<file path="src/rtl/exu_issue_ctrl_pkg.sv">
// Shared opcode/func7 constants, controller state encoding and the M-extension decode helper.
// Latency: n/a (declarations only).
// Backpressure: n/a.
package exu_issue_ctrl_pkg;

    localparam logic [6:0] INST_TYPE_R   = 7'b0110011;
    localparam logic [6:0] INST_TYPE_R32 = 7'b0111011;
    localparam logic [6:0] FUNC7_MEXT    = 7'b0000001;

    typedef enum logic {
        EXC_IDLE    = 1'b0,
        EXC_MC_WAIT = 1'b1
    } exc_state_e;

    // Multi-cycle ops are exactly the RV64M encodings of OP and OP-32.
    function automatic logic is_mext_op(input logic [6:0] op, input logic [6:0] f7);
        return ((op == INST_TYPE_R) || (op == INST_TYPE_R32)) && (f7 == FUNC7_MEXT);
    endfunction

endpackage

</file>
<file path="src/rtl/exu_wdog.sv">
// Loadable up-counter with clear/enable; tc_o flags the TIMEOUT-1 terminal count.
// Latency: tc_o is combinational from the count register; updates on the rising edge.
// Backpressure: none; clear has priority over load, load over enable.
module exu_wdog #(
    parameter int TIMEOUT = 64,
    localparam int CW = (TIMEOUT > 1) ? $clog2(TIMEOUT) : 1
) (
    input  logic          clk,
    input  logic          rst_n,
    input  logic          clr_i,
    input  logic          en_i,
    input  logic          load_i,
    input  logic [CW-1:0] load_val_i,
    output logic          tc_o
);

    localparam logic [CW-1:0] TC_VAL  = CW'(TIMEOUT - 1);
    localparam logic [CW-1:0] CNT_ONE = CW'(1);

    logic [CW-1:0] cnt_q;
    logic [CW-1:0] cnt_d;

    always_comb begin
        cnt_d = cnt_q;
        if (clr_i) begin
            cnt_d = '0;
        end else if (load_i) begin
            cnt_d = load_val_i;
        end else if (en_i) begin
            cnt_d = cnt_q + CNT_ONE;
        end
    end

    always_ff @(posedge clk or negedge rst_n) begin
        if (!rst_n) begin
            cnt_q <= '0;
        end else begin
            cnt_q <= cnt_d;
        end
    end

    assign tc_o = (cnt_q == TC_VAL);

endmodule

</file>
<file path="src/rtl/exu_issue_ctrl.sv">
// Issue/commit sequencer: ALU results go straight to the RF port, MDU ops park the front end.
// Latency: ALU ops retire in the accept cycle; MDU ops retire on mdu_done or watchdog abort.
// Backpressure: id_ready is low for every MC_WAIT cycle, high otherwise.
module exu_issue_ctrl
    import exu_issue_ctrl_pkg::*;
#(
    parameter int DATA_WIDTH = 64,
    parameter int ADDR_WIDTH = 5,
    parameter int TIMEOUT    = 64,
    parameter int CNT_WIDTH  = 64
) (
    input  logic                  clk,
    input  logic                  rst_n,
    input  logic                  id_valid,
    output logic                  id_ready,
    input  logic [6:0]            opcode,
    input  logic [6:0]            func7,
    input  logic [ADDR_WIDTH-1:0] rd_addr_in,
    input  logic                  alu_rd_wen,
    input  logic [ADDR_WIDTH-1:0] alu_rd_addr,
    input  logic [DATA_WIDTH-1:0] alu_rd_data,
    output logic                  mdu_start,
    input  logic                  mdu_done,
    input  logic [DATA_WIDTH-1:0] mdu_rd_data,
    output logic                  rf_wen,
    output logic [ADDR_WIDTH-1:0] rf_waddr,
    output logic [DATA_WIDTH-1:0] rf_wdata,
    output logic                  commit,
    output logic                  wdog_err,
    output logic [CNT_WIDTH-1:0]  retired_cnt,
    output logic [CNT_WIDTH-1:0]  stall_cnt
);

    localparam logic [CNT_WIDTH-1:0] CNT_ONE = CNT_WIDTH'(1);

    exc_state_e            state_q, state_d;
    logic [ADDR_WIDTH-1:0] rd_q, rd_d;
    logic                  wdog_err_q, wdog_err_d;
    logic [CNT_WIDTH-1:0]  retired_q, retired_d;
    logic [CNT_WIDTH-1:0]  stall_q, stall_d;

    logic is_mc;
    logic in_wait;
    logic mc_accept;
    logic mc_abort;
    logic wdog_en;
    logic wdog_tc;

    assign is_mc     = is_mext_op(opcode, func7);
    assign in_wait   = (state_q == EXC_MC_WAIT);
    assign mc_accept = !in_wait && id_valid && is_mc;
    // mdu_done wins over a coincident terminal count.
    assign mc_abort  = in_wait && !mdu_done && wdog_tc;
    assign wdog_en   = in_wait && !mdu_done && !wdog_tc;

    exu_wdog #(
        .TIMEOUT (TIMEOUT)
    ) u_wdog (
        .clk        (clk),
        .rst_n      (rst_n),
        .clr_i      (mc_accept),
        .en_i       (wdog_en),
        .load_i     (1'b0),
        .load_val_i ('0),
        .tc_o       (wdog_tc)
    );

    always_comb begin
        id_ready  = !in_wait;
        mdu_start = mc_accept;
        rf_wen    = 1'b0;
        rf_waddr  = alu_rd_addr;
        rf_wdata  = alu_rd_data;
        commit    = 1'b0;
        if (in_wait) begin
            if (mdu_done) begin
                rf_wen   = (rd_q != '0);
                rf_waddr = rd_q;
                rf_wdata = mdu_rd_data;
                commit   = 1'b1;
            end else if (wdog_tc) begin
                commit = 1'b1;
            end
        end else if (id_valid && !is_mc) begin
            // EXU already gates x0 writes, so its enable passes through untouched.
            rf_wen = alu_rd_wen;
            commit = 1'b1;
        end
    end

    always_comb begin
        state_d    = state_q;
        rd_d       = rd_q;
        wdog_err_d = wdog_err_q | mc_abort;
        retired_d  = commit  ? (retired_q + CNT_ONE) : retired_q;
        stall_d    = in_wait ? (stall_q + CNT_ONE)   : stall_q;
        case (state_q)
            EXC_IDLE: begin
                if (mc_accept) begin
                    rd_d    = rd_addr_in;
                    state_d = EXC_MC_WAIT;
                end
            end
            EXC_MC_WAIT: begin
                if (mdu_done || wdog_tc) begin
                    state_d = EXC_IDLE;
                end
            end
            default: state_d = EXC_IDLE;
        endcase
    end

    always_ff @(posedge clk or negedge rst_n) begin
        if (!rst_n) begin
            state_q    <= EXC_IDLE;
            rd_q       <= '0;
            wdog_err_q <= 1'b0;
            retired_q  <= '0;
            stall_q    <= '0;
        end else begin
            state_q    <= state_d;
            rd_q       <= rd_d;
            wdog_err_q <= wdog_err_d;
            retired_q  <= retired_d;
            stall_q    <= stall_d;
        end
    end

    assign wdog_err    = wdog_err_q;
    assign retired_cnt = retired_q;
    assign stall_cnt   = stall_q;

endmodule

</file>
<file path="config.mk">
export PLATFORM = ihp-sg13g2
export DESIGN_NAME = exu_issue_ctrl
export DESIGN_NICKNAME = d
export VERILOG_FILES = /design/src/rtl/exu_issue_ctrl_pkg.sv /design/src/rtl/exu_wdog.sv /design/src/rtl/exu_issue_ctrl.sv
export SDC_FILE = /design/constraint.sdc
export NUM_CORES = 1
export LEC_CHECK = 0
export ABC_AREA = 1
export BUFFER_PORTS_ARGS = -buffer_cell sg13g2_buf_4
export CAP_MARGIN = 20
export CORE_UTILIZATION = 30
export CTS_CLUSTER_DIAMETER = 30
export DETAILED_ROUTE_END_ITERATION = 8
export GPL_TIMING_DRIVEN = 0
export SYNTH_ARGS = -nofsm -noshare
export SYNTH_HDL_FRONTEND = slang
export SYNTH_SLANG_ARGS = --single-unit
</file>
<file path="constraint.sdc">
create_clock -name clk -period 1.6 [get_ports clk]
set_input_delay 0.16 -clock clk [delete_from_list [all_inputs] [get_ports clk]]
set_output_delay 0.16 -clock clk [all_outputs]
set_load 0.02 [all_outputs]
</file>
Word-level counts from Yosys, hierarchy flattened
Index checks and enable logic that the tools add are counted.
{"block": "word_totals", "register_bits": 141, "in_bits": 157, "out_inout_bits": 202, "wordCells": 47}
{"block": "op_classes", "n_addsub": 3, "n_eq_ne": 4, "muxes": 16, "bitwise_logic": 2, "n_reduce_logical": 16}
{"op": "adder 64 x 1 -> 64 bit (second input constant)", "n": 2}
{"op": "2-to-1 mux 64 bit", "n": 2}
{"op": "== test 7 x 6 -> 1 bit (second input constant)", "n": 2}
{"op": "2-to-1 mux 6 bit", "n": 2}
{"op": "2-to-1 mux 5 bit", "n": 2}
{"op": "2-to-1 mux 1 bit", "n": 9}
{"op": "== test 7 x 1 -> 1 bit (second input constant)", "n": 1}
{"op": "logical AND 1 bit", "n": 7}
{"op": "adder 6 x 1 -> 6 bit (second input constant)", "n": 1}
{"op": "== test 6 bit (second input constant)", "n": 1}
{"op": "nonzero test 5 bit", "n": 1}
{"op": "logical NOT 1 bit", "n": 4}
{"op": "logical OR 1 bit", "n": 2}
{"op": "one-hot mux 1 bit (2 select lines)", "n": 1}
{"op": "AND reduction 2 bit", "n": 1}
{"op": "nonzero test 2 bit", "n": 1}
{"op": "NOT 1 bit", "n": 1}
{"op": "bitwise OR 1 bit", "n": 1}

Depth between registers and ports, before layout
{"block": "logic_depth", "ltp_word": 7, "mapped_depth": 19, "mapped_depth_nobuf": 19}

By module
Synthesis repeated with hierarchy kept, for this count alone.
{"block": "hier_totals", "cells_unflattened": 820, "hier_area_um2": 13767.6}
{"mod": "exu_issue_ctrl", "n_inst": 1, "cells_per_inst": 763, "area_per_inst_um2": 13058.1, "seq_area_each_um2": 6613.5}
{"mod": "exu_wdog", "n_inst": 1, "cells_per_inst": 57, "area_per_inst_um2": 709.4, "seq_area_each_um2": 293.9}

Worst setup path after synthesis
Ideal clock, no wire load.
{"block": "synth_path", "kind": "register -> register", "from": "reg retired_q[11], in the netlist retired_cnt[11]", "to": "reg retired_q[33], in the netlist retired_cnt[33]", "setup_time_ps": 125, "arrival_time_ps": 1679, "required_time_ps": 1475, "path_slack_ps": -204, "path_stages_with_launch": 15, "path_buffers": 0, "synth_period_minus_slack_ps": 1804, "path_cell_list": "dfrbpq_1 -> nand2_1 -> nor2_1 -> nand2b_1 -> nor4_2 -> nand2_2 -> nor2_2 -> nand2_2 -> inv_1 -> nand3_1 -> nand2b_1 -> nor3_2 -> nand2_2 -> nor2_2 -> xor2_1"}
{"block": "synth_between", "elab_chain_cells": 1}
{"item": "from (decl)", "line_no": "exu_issue_ctrl.sv:39", "source": "logic [CNT_WIDTH-1:0] retired_q, retired_d;"}
{"item": "from (signal assigned)", "line_no": "exu_issue_ctrl.sv:124", "source": "retired_q <= retired_d;"}
{"item": "adder 64 x 1 -> 64 bit", "line_no": "exu_issue_ctrl.sv:95", "source": "retired_d = commit ? (retired_q + CNT_ONE) : retired_q;"}
Every way passes these cells.
A chain may end at the register's enable or synchronous reset.

Worst setup path in the final report
{"block": "layout_path", "from": "reg stall_q[10], in the netlist stall_cnt[10]", "to": "out stall_cnt[10]"}
{"item": "from (decl)", "line_no": "exu_issue_ctrl.sv:40", "source": "logic [CNT_WIDTH-1:0] stall_q, stall_d;"}
{"item": "from (signal assigned)", "line_no": "exu_issue_ctrl.sv:125", "source": "stall_q <= stall_d;"}
{"item": "to (decl)", "line_no": "exu_issue_ctrl.sv:31", "source": "output logic [CNT_WIDTH-1:0] stall_cnt"}
No word-level cell between the ends.

==> metrics.cfg <==
[outcome]
status = finished, violations left
violations = max-fanout violations, negative setup slack

[sta]
rsz0062_at_grt = yes
finalHoldViolations = 0
clock.fmax_mhz = 526.2
whs_ps = 143.4
drv_fanout = 1
fin_ws_ps = -300.4
max_slew_margin_pct = 88.86
setup_viol = 67
layout_min_cycle_time_ps = 1900
slew_violations = 0
worstMarginPinSlew_ps = 279.4
finClkSkew_ps = 7.058
fin_crit_sh_pct = 118.8

[final_layout]
ff_latch_area_mm2 = 0.006967
layout.cells.non_filler = 1443
multiInputGateArea_mm2 = 0.006479
nets = 1589
nFillCells = 2371
antenna_cells = 0
layout_common_cells = buf_4, buf_1, dfrbpq_1
syn2layout_area_growth_pct = 72.64
final_common_cell = buf_4
drive_above_1_share_pct = 44.98

[yosys]
yosys-top-cells-area = dfrbpq_1, mux2_1, xnor2_1
yosys.area_share.simple_pct = 20.33
netlist_area_mm2 = 0.01354
ys_seq_elements = 141
yosys.area.top_type = dfrbpq_1
syn_avg_cell_area_um2 = 17.33
synth_comb_area_leader = simple AND/OR/NAND/NOR gates
synth_top_area_share_pct = 51.03
syn_inst = 781
yosysUniqueCellTypes = 33
synth_ff_type = dfrbpq_1
synthMuxAreaShare_pct = 9.382
synth_compound_area_share_pct = 2.989
yosysSeqAreaShare_pct = 51.03
syn_nets = 938
ys_warn_count = 1
synthXorXnorAreaFrac_pct = 11.58

[floorplanning]
tapCellCount = 0
io_pins = 359
core_area_mm2 = 0.04411
chipWidth_um = 247.4
rows = 55
start_util_pct = 30.69
dieHeight_um = 247.4
die_area_mm2 = 0.06122

[place]
gp_congestion = 0.6256
dp.cells = 1175
portBuffers = 357
dp_hpwl_um = 34950

[setup_path]
reg2reg_depth = 14
cp_data_required_time_ps = 1440
worstSetupEndpointType = output port
cp.buffers_inverters = 16
rr_startpoint = retired_cnt[1]$_DFFE_PN0P_
cp_slowest_cell = dfrbpq_2
cp_common_cell = buf_1
critPathKind = reg -> out
max_stage_delay_ps = 190
critPathArrivalTime_ps = 1740
worstPathCellList = buf_1, buf_1, buf_1, buf_1, buf_1, buf_1, buf_1, buf_1, buf_1, buf_1, buf_1, buf_1, buf_1, buf_1, buf_2, buf_8
r2r_end = retired_cnt[57]$_DFFE_PN0P_
crit_family = buffers and inverters
ff2ff_setup_slack_ps = -290
worstSetupStartpoint = stall_cnt[10]$_DFFE_PN0P_
start_kind = register
crit_fanout = 2

[clocking]
numCtsBuffers = 49
clk_latency_ps = 370
clk_pin_slew_ps = 20
cts_tree = done
cts_root_buffer = buf_8
h-tree-depth = 5
clockBufferDepth = 3
cts_num_sinks = 141

[detailed_routing]
wire_per_inst_um = 31.65
drtIter0Drc = 398
num_vias = 7712
dr.pass1.iters = 5
drt_wl_total_um = 45670
vias_per_cell = 5.344
ant_nets = 0
drc_errors = 0

[power_and_ir_drop]
leakage_uw = 1.526
power_uw = 10410
ir_drop_uv = 14160
power_density_mw_per_mm2 = 445.6

[run]
cap_violations = 0

[grt]
grt_start_max_net_pins = 17
antenna_found_initial = 0
grt_overflow = 0
grt_pass1_vias = 7978
grt_pass1_wl_um = 64810
grt.total_usage_pct = 9.519

[worst_hold_path]
whs_path_depth = 5
whs_endpoint = u_wdog.cnt_q[5]$_DFFE_PN0P_
min_path_type = in -> reg
hold_start = mdu_done

## flip-flops by register name, indices dropped and copies added (netlist names)
register and flops:
retired_cnt 64, stall_cnt 64, u_wdog.cnt_q 6, rd_q 5, in_wait 1, wdog_err 1
## cell usage after synthesis (18+ instances only)
master / count
a21oi_1: 18
dfrbpq_1: 141
inv_1: 88
mux2_1: 70
nand2_1: 102
nand3_1: 31
nand4_1: 24
nor2_1: 50
nor3_1: 27
o21ai_1: 21
xnor2_1: 81
xor2_1: 27
## through the flow
stage	TNS, ps	util [%]	cell area [um^2]	worst slack [ps]
2_1_floorplan	-1963	-	13660	-175.6
5_1_grt	-17420	52.99	23370	-452.4
6_report	-7536	52.99	23370	-300.4
3_5_place_dp	-30790	43.34	19110	-730.2
3_3_place_gp	-18890	42.73	18850	-520.8
4_1_cts	-6853	51.39	22670	-268.3
## area by class of cell
class                      instances  share of cell area (%)
clock buffer                      49                   6.436
multi-input combinational        532                   27.72
buffer                            16                  0.6987
timing repair buffer             601                   32.75
inverter                          91                   2.275
clock inverter                    13                  0.3028
sequential                       141                   29.81
## how the worst max path moves through the flow
stage	to	slack (ps)	cells past startpoint
after floorplan	retired_cnt[57]$_DFFE_PN0P_	-180	15
after global placement	retired_cnt[12]$_DFFE_PN0P_	-520	17
after detailed placement	retired_cnt[12]$_DFFE_PN0P_	-730	16
after CTS	retired_cnt[57]$_DFFE_PN0P_	-270	15
after global routing	stall_cnt[10]	-450	16
final	stall_cnt[10]	-300	16
## cell families (layout without fill, tap and decap cells)
logic type                after synthesis  in the layout
xor gates and xnor gates              108            108
muxes                                  70             70
DFF                                   141            141
buffers and inverters                 108            770
AOI/OAI and AO/OA                      43             43
and+or+nand+nor                       311            311
## worst register-to-register path, stage by stage (launching register included)
cell      delay [ps]
dfrbpq_2         190
nand2_2           50
nor2_2            90
nand3_1          140
nor3_2           130
nand4_1          150
nor3_2           110
nand4_1          190
nor3_2           160
nand3_1          150
nor3_2           150
nand4_1          140
nand2_2           70
nand2_2           40
nand2_1           30
## per-layer routing
metal   wire (um)  GRT usage [%]  vias to the layer above  share of wire (%)
Metal2      22790          22.08                     3525                 50
Metal1          -              -                     4007                  -
Metal3      21740          16.21                      178                 48
Metal4       1139         0.3474                        2                2.5
Metal5         10              0                        -              0.022
## where the power goes
| part | switching, uW | internal, uW |
|---|---|---|
| clock network | 1340 | 2990 |
| logic | 465 | 581 |
| registers | 95.9 | 4950 |
| total | 1900 | 8520 |
## timing repair
item,4_1_cts,5_1_grt
setup endpoints to repair,168,152
setup buffers,218,84
hold buffers,5,0
hold endpoints to repair,5,0
pin swaps,53,66
resized for setup,96,116
No activity file was read; power rests on OpenSTA's default activity.
